## src/rtl/fb_draw_writer.sv

```systemverilog
// Frame-buffer write engine: pixel, rectangle-fill and full-clear commands for a
// 640x480 8-bit colour-index frame buffer, one write per cycle at row*H_RES + col.
// Optional build macro FB_VBLANK_GATE_EN adds a vblank input; writes then stall
// (address and counters hold) on cycles with vblank low.
module fb_draw_writer #(
  parameter int unsigned H_RES  = 640,
  parameter int unsigned V_RES  = 480,
  parameter int unsigned ADDR_W = 19,
  parameter int unsigned IDX_W  = 8
) (
  input  logic              iVGA_CLK,
  input  logic              iRST_n,
`ifdef FB_VBLANK_GATE_EN
  input  logic              vblank,
`endif
  input  logic              cmd_valid,
  output logic              cmd_ready,
  input  logic [1:0]        cmd_op,
  input  logic [8:0]        cmd_row,
  input  logic [9:0]        cmd_col,
  input  logic [8:0]        cmd_h,
  input  logic [9:0]        cmd_w,
  input  logic [IDX_W-1:0]  cmd_color,
  output logic              busy,
  output logic              wr_en,
  output logic [ADDR_W-1:0] wr_addr,
  output logic [IDX_W-1:0]  wr_data,
  output logic              done,
  output logic              err
);

  localparam logic [9:0]        HLast   = 10'(H_RES - 1);
  localparam logic [8:0]        VLast   = 9'(V_RES - 1);
  localparam logic [ADDR_W-1:0] HStride = ADDR_W'(H_RES);

  typedef enum logic [2:0] {StIdle, StPix, StRect, StClr, StFin} state_e;

  state_e            state_q;
  logic [ADDR_W-1:0] wr_addr_q, row_start_q;
  logic [IDX_W-1:0]  color_q;
  logic [9:0]        col_q, col_start_q, end_col_q;
  logic [8:0]        row_q, end_row_q;
  logic              done_q, err_q;

  logic              accept, drawing, gate, fire;
  logic [10:0]       col_sum;
  logic [9:0]        row_sum;
  logic [9:0]        end_col_c;
  logic [8:0]        end_row_c;
  logic              row_oob, col_oob;
  logic [ADDR_W-1:0] start_addr;

  // FIN counts as ready so a new command can be taken while done pulses.
  assign cmd_ready = (state_q == StIdle) || (state_q == StFin);
  assign busy      = ~cmd_ready;
  assign accept    = cmd_valid & cmd_ready;
  assign drawing   = (state_q == StPix) || (state_q == StRect) || (state_q == StClr);

`ifdef FB_VBLANK_GATE_EN
  assign gate = vblank;
`else
  assign gate = 1'b1;
`endif

  // A write happens on every drawing cycle that is not stalled.
  assign fire    = drawing & gate;
  assign wr_en   = fire;
  assign wr_addr = wr_addr_q;
  assign wr_data = color_q;
  assign done    = done_q;
  assign err     = err_q;

  // Command decode: range checks, silent clipping and the one multiply for the start address.
  assign col_sum    = {1'b0, cmd_col} + {1'b0, cmd_w} - 11'd1;
  assign row_sum    = {1'b0, cmd_row} + {1'b0, cmd_h} - 10'd1;
  assign end_col_c  = (col_sum > {1'b0, HLast}) ? HLast : col_sum[9:0];
  assign end_row_c  = (row_sum > {1'b0, VLast}) ? VLast : row_sum[8:0];
  assign col_oob    = cmd_col > HLast;
  assign row_oob    = cmd_row > VLast;
  assign start_addr = ADDR_W'(cmd_row) * HStride + ADDR_W'(cmd_col);

  // Command FSM with raster address generation; all outputs come from these registers.
  always_ff @(posedge iVGA_CLK) begin
    if (!iRST_n) begin
      state_q     <= StIdle;
      wr_addr_q   <= '0;
      row_start_q <= '0;
      color_q     <= '0;
      col_q       <= '0;
      col_start_q <= '0;
      end_col_q   <= '0;
      row_q       <= '0;
      end_row_q   <= '0;
      done_q      <= 1'b0;
      err_q       <= 1'b0;
    end else begin
      done_q <= 1'b0;
      err_q  <= 1'b0;
      unique case (state_q)
        StIdle, StFin: begin
          state_q <= StIdle;
          if (accept) begin
            color_q     <= cmd_color;
            wr_addr_q   <= start_addr;
            row_start_q <= start_addr;
            col_q       <= cmd_col;
            col_start_q <= cmd_col;
            row_q       <= cmd_row;
            end_col_q   <= end_col_c;
            end_row_q   <= end_row_c;
            unique case (cmd_op)
              2'b00: begin
                if (row_oob || col_oob) begin
                  state_q <= StFin;
                  done_q  <= 1'b1;
                  err_q   <= 1'b1;
                end else begin
                  state_q <= StPix;
                end
              end
              2'b01: begin
                if (cmd_w == '0 || cmd_h == '0 || row_oob || col_oob) begin
                  state_q <= StFin;
                  done_q  <= 1'b1;
                  err_q   <= 1'b1;
                end else begin
                  state_q <= StRect;
                end
              end
              2'b10: begin
                // Clear is a full-screen rectangle from the origin.
                state_q     <= StClr;
                wr_addr_q   <= '0;
                row_start_q <= '0;
                col_q       <= '0;
                col_start_q <= '0;
                row_q       <= '0;
                end_col_q   <= HLast;
                end_row_q   <= VLast;
              end
              default: begin
                state_q <= StFin;
                done_q  <= 1'b1;
                err_q   <= 1'b1;
              end
            endcase
          end
        end
        StPix: begin
          if (fire) begin
            state_q <= StFin;
            done_q  <= 1'b1;
          end
        end
        StRect, StClr: begin
          if (fire) begin
            if (col_q == end_col_q) begin
              if (row_q == end_row_q) begin
                state_q <= StFin;
                done_q  <= 1'b1;
              end else begin
                // Next row starts one stride below the previous row start.
                row_q       <= row_q + 9'd1;
                col_q       <= col_start_q;
                row_start_q <= row_start_q + HStride;
                wr_addr_q   <= row_start_q + HStride;
              end
            end else begin
              col_q     <= col_q + 10'd1;
              wr_addr_q <= wr_addr_q + 1'b1;
            end
          end
        end
        default: state_q <= StIdle;
      endcase
    end
  end

endmodule

```

## config.mk

```make
export PLATFORM = ihp-sg13g2
export DESIGN_NAME = fb_draw_writer
export DESIGN_NICKNAME = d
export VERILOG_FILES = /design/src/rtl/fb_draw_writer.sv
export SDC_FILE = /design/constraint.sdc
export NUM_CORES = 1
export LEC_CHECK = 0
export ABC_AREA = 1
export BUFFER_PORTS_ARGS = -buffer_cell sg13g2_buf_2
export CAP_MARGIN = 40
export CORE_AREA = 20 20 245 248
export DETAILED_ROUTE_END_ITERATION = 16
export DIE_AREA = 0 0 265 268
export PLACE_DENSITY_LB_ADDON = 0.12
export RECOVER_POWER = 50
export REMOVE_ABC_BUFFERS = 1
export SLEW_MARGIN = 0
export SYNTH_ARGS = -nofsm -noshare
export SYNTH_HDL_FRONTEND = slang
export SYNTH_SLANG_ARGS = --single-unit
export TNS_END_PERCENT = 5
```

## constraint.sdc

```tcl
create_clock -name iVGA_CLK -period 2.4 [get_ports iVGA_CLK]
set_clock_uncertainty 0.2 [all_clocks]
set_input_delay 0 -clock iVGA_CLK [delete_from_list [all_inputs] [get_ports iVGA_CLK]]
set_output_delay 0 -clock iVGA_CLK [all_outputs]
set_load 0.01 [all_outputs]
```

Word level (Yosys, flattened, before mapping)
Cells that the tools add are included.
Word-level totals
  flip-flop bits (word level): 99
  bits of input ports: 51
Operators by class
  add/sub/neg operators: 9
  $mul: 1
  magnitude comparators: 4
  equality and inequality tests: 15
  mux-type cells: 43
  bitwise gates (word level): 2
  reduce and logical (&&, ||, !) cells: 19
Operator list (number)
  19-bit 2-to-1 mux: 7
  19-bit case mux with 2 select lines: 2
  10-bit 2-to-1 mux: 7
  9-bit 2-to-1 mux: 7
  3-bit 2-to-1 mux: 7
  10-bit case mux with 2 select lines: 1
  19-bit by 1-bit adder with 19-bit output, second input constant: 1
  19-bit by 10-bit adder with 19-bit output: 1
  19-bit by 10-bit adder with 19-bit output, second input constant: 1
  3-bit case mux with 3 select lines: 2
  9-bit case mux with 2 select lines: 1
  9-bit by 3-bit multiplier with 12-bit output, second input constant: 1
  2-bit inequality test, second input constant: 6
  10-bit by 10-bit adder with 11-bit output: 1
  11-bit by 10-bit > comparator with 1-bit output, second input constant: 1
  11-bit by 1-bit subtractor with 11-bit output, second input constant: 1
  10-bit by 1-bit adder with 10-bit output, second input constant: 1
  9-bit by 9-bit adder with 10-bit output: 1
  10-bit equality test: 1
  10-bit > comparator, second input constant: 1
  10-bit by 9-bit > comparator with 1-bit output, second input constant: 1
  10-bit logical NOT: 1
  10-bit by 1-bit subtractor with 10-bit output, second input constant: 1
  9-bit by 1-bit adder with 9-bit output, second input constant: 1
  other kinds (21): 38

Depth between registers and ports, before layout
Gate-level depths: netlist of the first run.
  depth in word-level cells: 8
  depth in mapped cells: 22
  gate-level depth less buffers: 21

Least setup slack after synthesis of the first run
Ideal clock, no wire load.
  path type: reg-to-reg
  start: reg wr_addr_q[1] (netlist: wr_addr[1])
  end: reg wr_addr_q[18] (netlist: wr_addr[18])
  setup time: 0.124 ns
  arrival: 1.724 ns
  required time: 2.076 ns
  path slack: 0.351 ns
  stages on the path, launching flop included: 20
  buffers on the path: 0
  period minus slack after synthesis: 2.049 ns
  path through: dfrbpq_1 > nand3_1 > nor2b_2 > nand3_1 > nor2b_2 > nand2_2 > nor3_2 > inv_2 > nor3_2 > nand2_2 > nor2_2 > nand2_2 > nor2_2 > nand2_2 > nor2b_2 > inv_2 > a21oi_2 > o21ai_1 > o21ai_1 > a21oi_2
On the way
  longest elaborated chain between the ends: 4
Ends and longest elaborated chain
  from (decl): RTL line 39  | logic [ADDR_W-1:0] wr_addr_q, row_start_q;
  from (signal assigned): RTL line 104  | wr_addr_q <= start_addr;
  from (signal assigned): RTL line 166  | wr_addr_q <= row_start_q + HStride;
  from (signal assigned): RTL line 170  | wr_addr_q <= wr_addr_q + 1'b1;
  19-bit by 1-bit adder with 19-bit output: RTL line 170
  19-bit 2-to-1 mux: RTL line 157  | if (col_q == end_col_q) begin
  19-bit 2-to-1 mux: RTL line 156  | if (fire) begin
  19-bit case mux with 2 select lines: RTL line 99  | unique case (state_q)
No other way between the ends. The select of a mux whose other input is x is not followed.
A chain may end at the register's enable or synchronous reset.

Final worst setup path of the first run
  start: in cmd_row[2]
  end: reg end_row_q[8]
On the way
  longest elaborated chain between the ends: 5
Ends and longest elaborated chain
  from (decl): RTL line 19  | input logic [8:0] cmd_row,
  9-bit by 9-bit adder with 10-bit output (*): RTL line 75  | assign row_sum = {1'b0, cmd_row} + {1'b0, cmd_h} - 10'd1;
  10-bit by 1-bit subtractor with 10-bit output (*): RTL line 75
  10-bit by 9-bit > comparator with 1-bit output: RTL line 77  | assign end_row_c = (row_sum > {1'b0, VLast}) ? VLast : row_sum[8:0];
  9-bit 2-to-1 mux (*): RTL line 77
  9-bit 2-to-1 mux (*): RTL line 111  | unique case (cmd_op)
  to (signal assigned): RTL line 110  | end_row_q <= end_row_c;
  to (signal assigned): RTL line 139  | end_row_q <= VLast;
  to (decl): RTL line 42  | logic [8:0] row_q, end_row_q;
Mark *: on every way between the ends. The rest lies on a longest branch, timed or not.

==> results by group, run 1 <==
STA
  • Pins over their fanout limit: 1
  • Final Critical Period: around 2200 ps
  • Setup-failing EPs final: 0
  • Final worst-path setup slack: ~150 ps
  • Tcrit/Tclk final: 0.937
  • Maximum operating frequency: roughly 440 MHz
  • Final Hold Fails: 0
  • Hold WS: 7.54 ps
  • Tightest Pin Transition: between 200 and 250 ps
  • RSZ-0062 raised after global routing: true
  • Worst slew margin: 0.904
  • Fin. max-slew vios: 0

CTS
  • TritonCTS clock tree: built
  • Root Driver: buf_8
  • Clock Path Buffers: 2
  • CTS buffer count: 17
  • Reg clk slew, reported paths: 30 ps
  • Worst skew pair latency: 300 ps
  • Clk sinks: 99
  • Htree depth: 4

Detailed routing
  • Via Count: around 6600
  • Post-DR wirelength/cell: between 20 and 25 um
  • Final WL: roughly 30 mm
  • Vias per cell: 5.38
  • DRC Markers: 0
  • Routed Antenna Nets: 0
  • Iter 0 DRT Violations: slightly below 200
  • TritonRoute pass-1 iters: 4

Power and ir drop
  • Clock share of power: 0.283
  • Logic gate share of total power: 0.224
  • Flop pwr share: 0.492
  • Peak VDD IR: ~5.2 mV
  • Tot Pwr: 5.48 mW
  • Sw Pwr: about 1.4 mW
  • Sw frac: 0.251
  • Pint: 4.10 mW
  • Pwr/cell area: between 300 and 400 nW/um^2
  • Leakage: approximately 2200 nW

Critical path
  • Crit. End Element: flip-flop
  • Crit path largest cell delay: 380 ps
  • Critical Path RT: about 2400 ps
  • Crit start category: input pin
  • Crit-path cells: dlygate4sd3_1, buf_2, xnor2_1, xnor2_1, o21ai_1, nand2_1, nand2_1, nand2_1, nand2_1, nand2_1, o21ai_1, nand2_1, nand2_1, nor2_1, nand2_1, nand2_1, nor2_2, a21oi_1, dlygate4sd3_1
  • FF-to-FF path depth: 13
  • Most frequent cell on the critical path: nand2_1
  • Slowest CP cell: dlygate4sd3_1
  • Path type of the worst setup path: input pin to flip-flop
  • WP data arrival: 2230 ps
  • Critical-path maximum fanout: 7

Global routing
  • GRT overflow: 0
  • Largest net degree at the start of global routing: 17
  • Initial antenna violation count: 0
  • First-pass GRT wire length: 46.0 mm
  • Total track usage: 0.0566
  • Number of global-route vias before repair: 7078

Floorplanning
  • Taps Inserted: 0
  • Die Area: about 70000 um^2
  • Die Y: ~270 um
  • Initial core utilization: 0.249
  • Die X: about 270 um
  • I/O pin total: slightly above 80
  • Core Region: approximately 50000 um^2
  • Row cnt: just under 60

Run
  • MaxCap Viol Count: 0

Hold path
  • Hold path cells: 8
  • HP Class: input pin to flip-flop

Layout
  • Area added between synthesis and finish: 26.5%
  • Final net count: roughly 1300
  • Diode count: 0
  • Share of cells above drive strength 1: 0.0867
  • Fin cells: between 1000 and 1500
  • Post-layout instance area: between 15000 and 20000 um^2
  • Area occupied by multi-input gates: 6620 um^2
  • FF/Latch Area: 4850 um^2
  • Fillers: 3462

Logic synthesis
  • Synth Register Bits: 99
  • Cell Area, Synth: approximately 12000 um^2
  • Mapped Cells: ~930
  • Avg Cell Area, Syn: 13.4 um^2
  • Seq/Total Area, Yosys: 0.389
  • YS warnings: 1
  • Distinct cells, synth: 33

Place
  • Placed cells: roughly 1100
  • Dpl ws: ~170 ps
  • DP Area: 14000 um^2
  • IO buf count: a little over 80
  • Final Wtd Congestion: roughly 0.5
  • HPWL after DPL: 24.2 mm

Run status
  • Violated checks: fanout limit
  • Status: complete, but fails checks
synth_stat cells, drive strengths merged:
library cell / n / area (um^2)
xnor2: 62 / 900
and2: 10 / 90.7
nand2b: 33 / 305
nor2b: 22 / 210
nor2: 116 / 867
nor4: 4 / 43.5
dfrbpq: 99 / 4850
nand3: 19 / 172
a21oi: 109 / 1000
o21ai: 107 / 971
buf: 52 / 488
tiehi: 1 / 7.26
and3: 1 / 12.7
nor3: 36 / 348
nand2: 90 / 679
xor2: 29 / 421
a21o: 1 / 12.7
nand3b: 5 / 63.5
a22oi: 20 / 217
nand4: 1 / 10.9
inv: 94 / 517
a221oi: 17 / 247
or2: 4 / 36.3
power groups by stage:
stage | Sequential (mW) | Clock [mW] | Combinational (mW)
after detailed placement | 2.72 | 0 | 1.18
after global placement | 2.72 | 0 | 1.18
after global routing | 2.72 | 1.67 | 1.40
final | 2.70 | 1.55 | 1.23
after CTS | 2.70 | 1.60 | 1.26
after floorplan | 2.70 | 0 | 0.726
sequential cells by signal (all words and copies together) (netlist names):
name and count:
col_start_q 10, wr_data 8, row_q 9, end_col_q 10, err 1, row_start_q 19, state_q 3, done 1
wr_addr 19, end_row_q 9, col_q 10
path summary, 6_finish.rpt:
kind	slack, ps	to	start
hold / removal	8	end_col_q[8]$_SDFFE_PN0P_	cmd_w[8]
setup / recovery	150	end_row_q[8]$_SDFFE_PN0P_	cmd_row[2]
setup reg to reg	200	row_q[6]$_SDFFE_PN0P_	col_q[6]$_SDFFE_PN0P_
hold reg to reg	80	wr_data[5]$_SDFFE_PN0P_	wr_data[5]$_SDFFE_PN0P_
layout by cell type, fill, tap and decap left out, types with 20 or more instances in the layout:
cell type and n:
inv_1 104, nand2_1 79, nand2b_1 32, nor2_1 109, xnor2_1 62, buf_1 96
dlygate4sd3_1 61, a21oi_1 107, a22oi_1 20, tiehi 99, dfrbpq_1 98, buf_2 55
xor2_1 29, nor3_1 33, o21ai_1 107
cell type report:
| type | count | share of cell area |
|---|---|---|
| flip-flops and latches | 99 | 0.308 |
| multi-input cells | 686 | 0.420 |
| tie cells | 99 | 0.0455 |
| inverters | 94 | 0.0328 |
| clock inverters | 13 | 0.00449 |
| clock buffers | 17 | 0.0475 |
| repair buffers | 215 | 0.142 |
metrics by stage:
step / util / setup TNS, ps
after floorplan: - / -24080
after global routing: 0.315 / -50.3
after CTS: 0.315 / 0
final: 0.315 / 0
after global placement: 0.279 / 0
after detailed placement: 0.279 / 0
logic make-up after synthesis:
family / Yosys count / share of synthesized area
xor gates and xnor gates: 91 / 0.106
buffers and inverters: 146 / 0.0806
and+or+nand+nor: 341 / 0.228
AOI/OAI and AO/OA: 254 / 0.196
DFF: 99 / 0.389
other: 1 / 0.000582
repair_timing:
action,4_1_cts,5_1_grt
endpoints found under the setup margin,0,6
setup buffers,0,4
gates resized for setup,0,7
hold buffers,61,0
endpoints found under the hold margin,76,0
layer usage:
metal	routed length [um]	track usage	vias to the layer above	part of all wire
Metal5	0	0	-	0
Metal4	218	0	0	0.0073
Metal3	14700	0.103	40	0.49
Metal2	15000	0.126	2920	0.50
Metal1	-	-	3618	-
critical path: cells and delay by family:
kind            cells  cell delay, ps
compound gates      3             350
buf+inv             3             870
simple gates       11             710
xor+xnor            2             290
(Power assumes the default switching activity.)
==> run 2, diff against run 1 <==
BUFFER_PORTS_ARGS = -buffer_cell sg13g2_buf_4   (was -buffer_cell sg13g2_buf_2)
==> run 2 against run 1 <==
The run still ends with fanout limit unresolved. Setup slack got worse by 48 ps. Total power increased by 0.53%. Non-clock buffer count decreased by 2. Combinational power about the same. Sequential cell count unchanged. Sequential share of layout area decreased by 0.60 points. Utilization increased by 0.62 points. Count of clock-buffer cells in the layout unchanged. Critical path depth increased by 2. Cell count decreased by 0.16%. Critical path type unchanged. Largest cell class unchanged.
==> results by group, run 2 (synthesis results as in run 1) <==
STA
  • Setup-failing EPs final: 0 (unchanged)
  • Tightest Pin Transition: 270 ps (+30.7 ps)
  • Fin. max-slew vios: 0 (unchanged)
  • Final Critical Period: 2300 ps (+47.5 ps)
  • RSZ-0062 raised after global routing: true
  • Setup_tns: 0 ps (unchanged)
  • Worst slew margin: 0.892 (-0.0122)
  • Pins over their fanout limit: 1 (unchanged)
  • Hold WS: 28.6 ps (+21.1 ps)
  • Final worst-path setup slack: 104 ps (-47.5 ps)
  • Maximum operating frequency: 435 MHz (-2.1%)
  • Final Hold Fails: 0 (unchanged)
  • Tcrit/Tclk final: 0.957 (+0.0198)

Global routing
  • Largest net degree at the start of global routing: 17 (unchanged)
  • Number of global-route vias before repair: 6946 (-1.9%)
  • Initial antenna violation count: 0 (unchanged)
  • Total track usage: 0.0563 (-0.000309)
  • GRT overflow: 0 (unchanged)
  • First-pass GRT wire length: 45.8 mm (-0.42%)

Floorplanning
  • Taps Inserted: 0 (unchanged)
  • Die Area: 71000 um^2 (unchanged)
  • I/O pin total: 83 (unchanged)
  • Row cnt: 59 (unchanged)
  • Die Y: 268 um (unchanged)
  • Initial core utilization: 0.249 (unchanged)
  • Die X: 265 um (unchanged)
  • Core Region: 50100 um^2 (unchanged)

Place
  • Dpl ws: 165 ps (-2.09 ps)
  • Placed cells: 1127 (-0.089%)
  • HPWL after DPL: 24.0 mm (-0.79%)
  • Final Wtd Congestion: 0.484 (-0.45%)
  • IO buf count: 82 (unchanged)

Run status
  • Status: complete, but fails checks
  • Violated checks: fanout limit

Critical path
  • Critical Path RT: 2370 ps (about the same)
  • WP data arrival: 2270 ps (+40 ps)
  • Crit start category: input pin
  • Critical-path maximum fanout: 7 (unchanged)
  • Crit. End Element: flip-flop
  • Path type of the worst setup path: input pin to flip-flop

Run
  • MaxCap Viol Count: 0 (unchanged)

Power and ir drop
  • Leakage: 2200 nW (-0.13%)
  • Pwr/cell area: 342 nW/um^2 (-1.4%)
  • Peak VDD IR: 4.40 mV (-16%)

CTS
  • Htree depth: 4 (unchanged)
  • Reg clk slew, reported paths: 30 ps (about the same)
  • Clk sinks: 99 (unchanged)
  • Clock Path Buffers: 2 (unchanged)
  • TritonCTS clock tree: built
  • CTS buffer count: 17 (unchanged)
  • Worst skew pair latency: 310 ps (about the same)
  • Root Driver: buf_8

Detailed routing
  • Iter 0 DRT Violations: 164 (-17%)
  • Routed Antenna Nets: 0 (unchanged)
  • Post-DR wirelength/cell: 24.4 um (-0.22%)
  • Final WL: 29.8 mm (-0.38%)
  • TritonRoute pass-1 iters: 4 (unchanged)
  • Vias per cell: 5.29 (-1.6%)
  • DRC Markers: 0 (unchanged)
  • Via Count: 6460 (-1.8%)

Layout
  • Fin cells: 1221 (-0.16%)
  • Commonest non-fill, non-tap cell in the layout: nor2_1
  • Final net count: 1261 (-0.16%)
  • Share of cells above drive strength 1: 0.0876 (+0.000961)
  • Fillers: 3395 (-1.9%)
  • Diode count: 0 (unchanged)
  • Area added between synthesis and finish: 29.0%
  • Most frequent cells in the layout: nor2_1 (109), a21oi_1 (107), o21ai_1 (107), inv_1 (104)

Hold path
  • HP Class: input pin to flip-flop
run 2: final cells by class:
cell class | instances | area (um^2) | area share
inverters | 94 | 517 | 0.0322
flip-flops and latches | 99 | 4850 | 0.302
clock inverters | 13 | 70.8 | 0.00440
multi-input cells | 686 | 6640 | 0.413
repair buffers | 213 | 2540 | 0.158
clock buffers | 17 | 749 | 0.0466
tie cells | 99 | 719 | 0.0447
run 2: what timing repair did:
action / CTS / global route
endpoints found under the hold margin: 82 / 0
hold buffers: 59 / 0
setup buffers: 0 / 6
endpoints found under the setup margin: 0 / 9
gates resized for setup: 0 / 8
run 2: path summary, 6_finish.rpt:
kind,from,endpoint,slack [ps],cells after the start
hold / removal,cmd_row[1],row_start_q[10]$_SDFFE_PN0P_,30,7
setup reg to reg,wr_addr[2]$_SDFFE_PN0P_,wr_addr[18]$_SDFFE_PN0P_,200,19
setup / recovery,cmd_row[2],end_row_q[3]$_SDFFE_PN0P_,100,21
hold reg to reg,wr_data[5]$_SDFFE_PN0P_,wr_data[5]$_SDFFE_PN0P_,80,2
run 2: power by group:
part	total (mW)	internal [mW]	switching, mW
clock	1.56	1.02	0.544
sequential	2.69	2.57	0.128
combinational	1.25	0.546	0.706
run 2: through the flow:
stage / total power, mW / utilization / area [um^2]
after floorplan: 3.42 / - / 12700
after global placement: 3.96 / 0.288 / 14400
after detailed placement: 3.96 / 0.288 / 14400
after CTS: 5.62 / 0.323 / 16200
after global routing: 5.82 / 0.321 / 16100
final: 5.51 / 0.321 / 16100
run 2: layer usage:
metal / track usage / routed length [um] / vias up
Metal5: 0 / 0 / -
Metal4: 0 / 126 / 0
Metal1: - / - / 3614
Metal2: 0.122 / 14900 / 2821
Metal3: 0.104 / 14800 / 25
run 2: critical path, stage by stage:
cell,delay (ps)
dlygate4sd3_1,380
buf_8,100
xnor2_1,120
xnor2_1,120
o21ai_1,130
nand2_1,80
nand2_2,50
nand2_1,50
nand2_1,60
nand2_1,60
o21ai_1,120
nand2_1,70
nand2_1,60
nor2_1,50
nand2_1,40
nand2_1,60
nor2_2,120
nand2b_2,90
nor3_2,80
nor2_1,50
dlygate4sd3_1,380
==> run 3, diff against run 2 <==
CORE_AREA = 18 18 243 246   (was 20 20 245 248)
DIE_AREA = 0 0 261 264   (was 0 0 265 268)
==> run 3 against run 2 <==
The flow still finishes with violations (fanout limit). Sequential cell count is the same. Setup slack gained 81 ps. Sequential power is essentially flat. Combinational power is essentially flat. Routed wire length shrank 1.2%. Clock power is essentially flat. Critical path depth shrank 1. Cell count shrank 0.41%. Via count grew 0.11%. Fmax grew 3.6%. Global-route usage grew 0.13 points.
==> results by group, run 3 (synthesis results as in run 1) <==
Layout
  • Area added between synthesis and finish: 28.2%
  • Final net count: 1256 (-0.40%)
  • Fin cells: 1216 (-0.41%)
  • Area occupied by multi-input gates: 6630 um^2 (about the same)
  • Diode count: 0 (unchanged)
  • Post-layout instance area: 16000 um^2 (-0.60%)
  • Commonest non-fill, non-tap cell in the layout: nor2_1
  • FF/Latch Area: 4850 um^2 (unchanged)
  • Fillers: 3479 (+2.5%)
  • Most frequent cells in the layout: nor2_1 (109), a21oi_1 (107), o21ai_1 (107), inv_1 (104)
  • Share of cells above drive strength 1: 0.0847 (-0.00293)

Hold path
  • Hold path cells: 6 (-1)
  • HP Class: input pin to flip-flop
  • Hold EP: end_row_q[4]$_SDFFE_PN0P_
  • Beginning of the worst hold path: cmd_h[3]

Detailed routing
  • DRC Markers: 0 (unchanged)
  • TritonRoute pass-1 iters: 4 (unchanged)
  • Iter 0 DRT Violations: 200 (+22%)
  • Final WL: 29.5 mm (-1.2%)
  • Routed Antenna Nets: 0 (unchanged)
  • Via Count: 6467 (+0.11%)
  • Post-DR wirelength/cell: 24.2 um (-0.78%)
  • Vias per cell: 5.32 (+0.52%)

Global routing
  • Total track usage: 0.0577 (+0.00133)
  • Number of global-route vias before repair: 6865 (-1.2%)
  • Largest net degree at the start of global routing: 17 (unchanged)
  • GRT overflow: 0 (unchanged)
  • Initial antenna violation count: 0 (unchanged)
  • First-pass GRT wire length: 45.5 mm (-0.57%)

Power and ir drop
  • Sw Pwr: 1.38 mW (about the same)
  • Peak VDD IR: 6.90 mV (+57%)
  • Pwr/cell area: 343 nW/um^2 (+0.28%)
  • Logic gate share of total power: 0.223 (-0.004)
  • Clock share of power: 0.285 (about the same)
  • Sw frac: 0.251 (+0.000711)
  • Flop pwr share: 0.492 (+0.003)
  • Leakage: 2250 nW (+2.4%)
  • Pint: 4.11 mW (-0.42%)

STA
  • RSZ-0062 raised after global routing: true
  • Tightest Pin Transition: 285 ps (+14.3 ps)
  • Setup-failing EPs final: 0 (unchanged)
  • Final Critical Period: 2220 ps (-80.9 ps)
  • Tcrit/Tclk final: 0.923 (-0.0337)
  • Maximum operating frequency: 451 MHz (+3.6%)
  • Fin. max-slew vios: 0 (unchanged)
  • Pins over their fanout limit: 1 (unchanged)
  • Final Hold Fails: 0 (unchanged)
  • Final worst-path setup slack: 184 ps (+80.9 ps)
  • Hold WS: 13.1 ps (-15.6 ps)
  • Worst slew margin: 0.886 (-0.00570)
  • Setup_tns: 0 ps (unchanged)

Critical path
  • Crit start category: input pin
  • Worst R2R End: wr_addr[18]$_SDFFE_PN0P_
  • Crit-path cells: dlygate4sd3_1, buf_4, inv_1, nand2b_1, xnor2_1, o21ai_1, nand2_1, nand2_1, nand2_1, nand2_1, nand2_1, o21ai_1, nand2_1, nand2_1, nor2_1, nand2_1, nand2_1, nor2_2, a21oi_1, dlygate4sd3_1
  • Crit path largest cell delay: 380 ps (about the same)
  • Slowest CP cell: dlygate4sd3_1
  • WP data arrival: 2210 ps (-60 ps)
  • Path type of the worst setup path: input pin to flip-flop
  • R2R Path Start: wr_addr[0]$_SDFFE_PN0P_
  • R2r setup slk: 220 ps (+20 ps)
  • Critical Path RT: 2390 ps (+20 ps)
  • Critical-path maximum fanout: 6 (-1)
  • Crit. End Element: flip-flop
  • Most frequent cell on the critical path: nand2_1
  • FF-to-FF path depth: 19 (unchanged)

Run
  • MaxCap Viol Count: 0 (unchanged)

CTS
  • Reg clk slew, reported paths: 30 ps (about the same)
  • Clk sinks: 99 (unchanged)
  • Worst skew pair latency: 310 ps (about the same)
  • Htree depth: 4 (unchanged)
  • TritonCTS clock tree: built
  • CTS buffer count: 17 (unchanged)
  • Clock Path Buffers: 2 (unchanged)
  • Root Driver: buf_8

Place
  • IO buf count: 82 (unchanged)
  • Dpl ws: 150 ps (-15.4 ps)
  • HPWL after DPL: 23.6 mm (-1.8%)
  • Final Wtd Congestion: 0.493 (+1.8%)
  • Placed cells: 1126 (-0.089%)
  • DP Area: 14400 um^2 (-0.21%)

Floorplanning
  • Row cnt: 60 (+1.7%)
  • Initial core utilization: 0.245 (-0.00415)
  • Die Y: 264 um (-1.5%)
  • Die Area: 68900 um^2 (-3.0%)
  • I/O pin total: 83 (unchanged)
  • Taps Inserted: 0 (unchanged)
  • Die X: 261 um (-1.5%)
  • Core Region: 50900 um^2 (+1.7%)

Run status
  • Status: complete, but fails checks
  • Violated checks: fanout limit
==> run 3: layout make-up <==
type | instances | share of cell area
Multi-Input combinational cell | 686 | 0.415
Sequential cell | 99 | 0.303
Timing Repair Buffer | 208 | 0.153
Clock buffer | 17 | 0.0469
Tie cell | 99 | 0.0449
Inverter | 94 | 0.0323
Clock inverter | 13 | 0.00443
==> run 3: how the worst max path moves through the flow <==
stage	endpoint	cells past startpoint	slack, ps	startpoint
after floorplan	wr_addr[15]$_SDFFE_PN0P_	7	-840	state_q[0]$_SDFFE_PN0P_
after global placement	wr_addr[18]$_SDFFE_PN0P_	19	190	wr_addr[1]$_SDFFE_PN0P_
after detailed placement	wr_addr[18]$_SDFFE_PN0P_	19	150	wr_addr[1]$_SDFFE_PN0P_
after CTS	end_col_q[9]$_SDFFE_PN0P_	19	10	cmd_col[4]
after global routing	end_row_q[8]$_SDFFE_PN0P_	20	-0.6	cmd_row[1]
final	end_row_q[8]$_SDFFE_PN0P_	20	180	cmd_row[1]
==> run 3: per-layer routing <==
| metal | vias up | wire [um] | track usage |
|---|---|---|---|
| Metal5 | - | 0 | 0 |
| Metal4 | 0 | 143 | 0 |
| Metal1 | 3605 | - | - |
| Metal3 | 27 | 14300 | 0.102 |
| Metal2 | 2835 | 15100 | 0.131 |
==> run 3: worst max-delay path, delay by kind of cell <==
kind	cells	cell delay [ps]
buffers and inverters	4	910
AND/OR/NAND/NOR	12	810
AO/OA/AOI/OAI	3	350
XOR/XNOR	1	130
==> run 3: through the flow <==
stage,power (mW),utilization
CTS,5.61,0.316
detailed placement,3.94,0.282
global route,5.81,0.314
finish,5.49,0.314
floorplan,3.42,-
global placement,3.94,0.282
==> run 3: power by group through the flow <==
stage | Combinational (mW) | Sequential [mW] | Clock [mW]
3_5_place_dp | 1.21 | 2.73 | 0
2_1_floorplan | 0.726 | 2.70 | 0
4_1_cts | 1.29 | 2.71 | 1.61
6_report | 1.22 | 2.70 | 1.57
3_3_place_gp | 1.21 | 2.73 | 0
5_1_grt | 1.40 | 2.73 | 1.68
==> run 3: repair_timing <==
action                                  4_1_cts  5_1_grt
setup buffers                                 0        3
gates resized for setup                       0        8
endpoints found under the hold margin        76        6
endpoints found under the setup margin        0       11
hold buffers                                 56        1
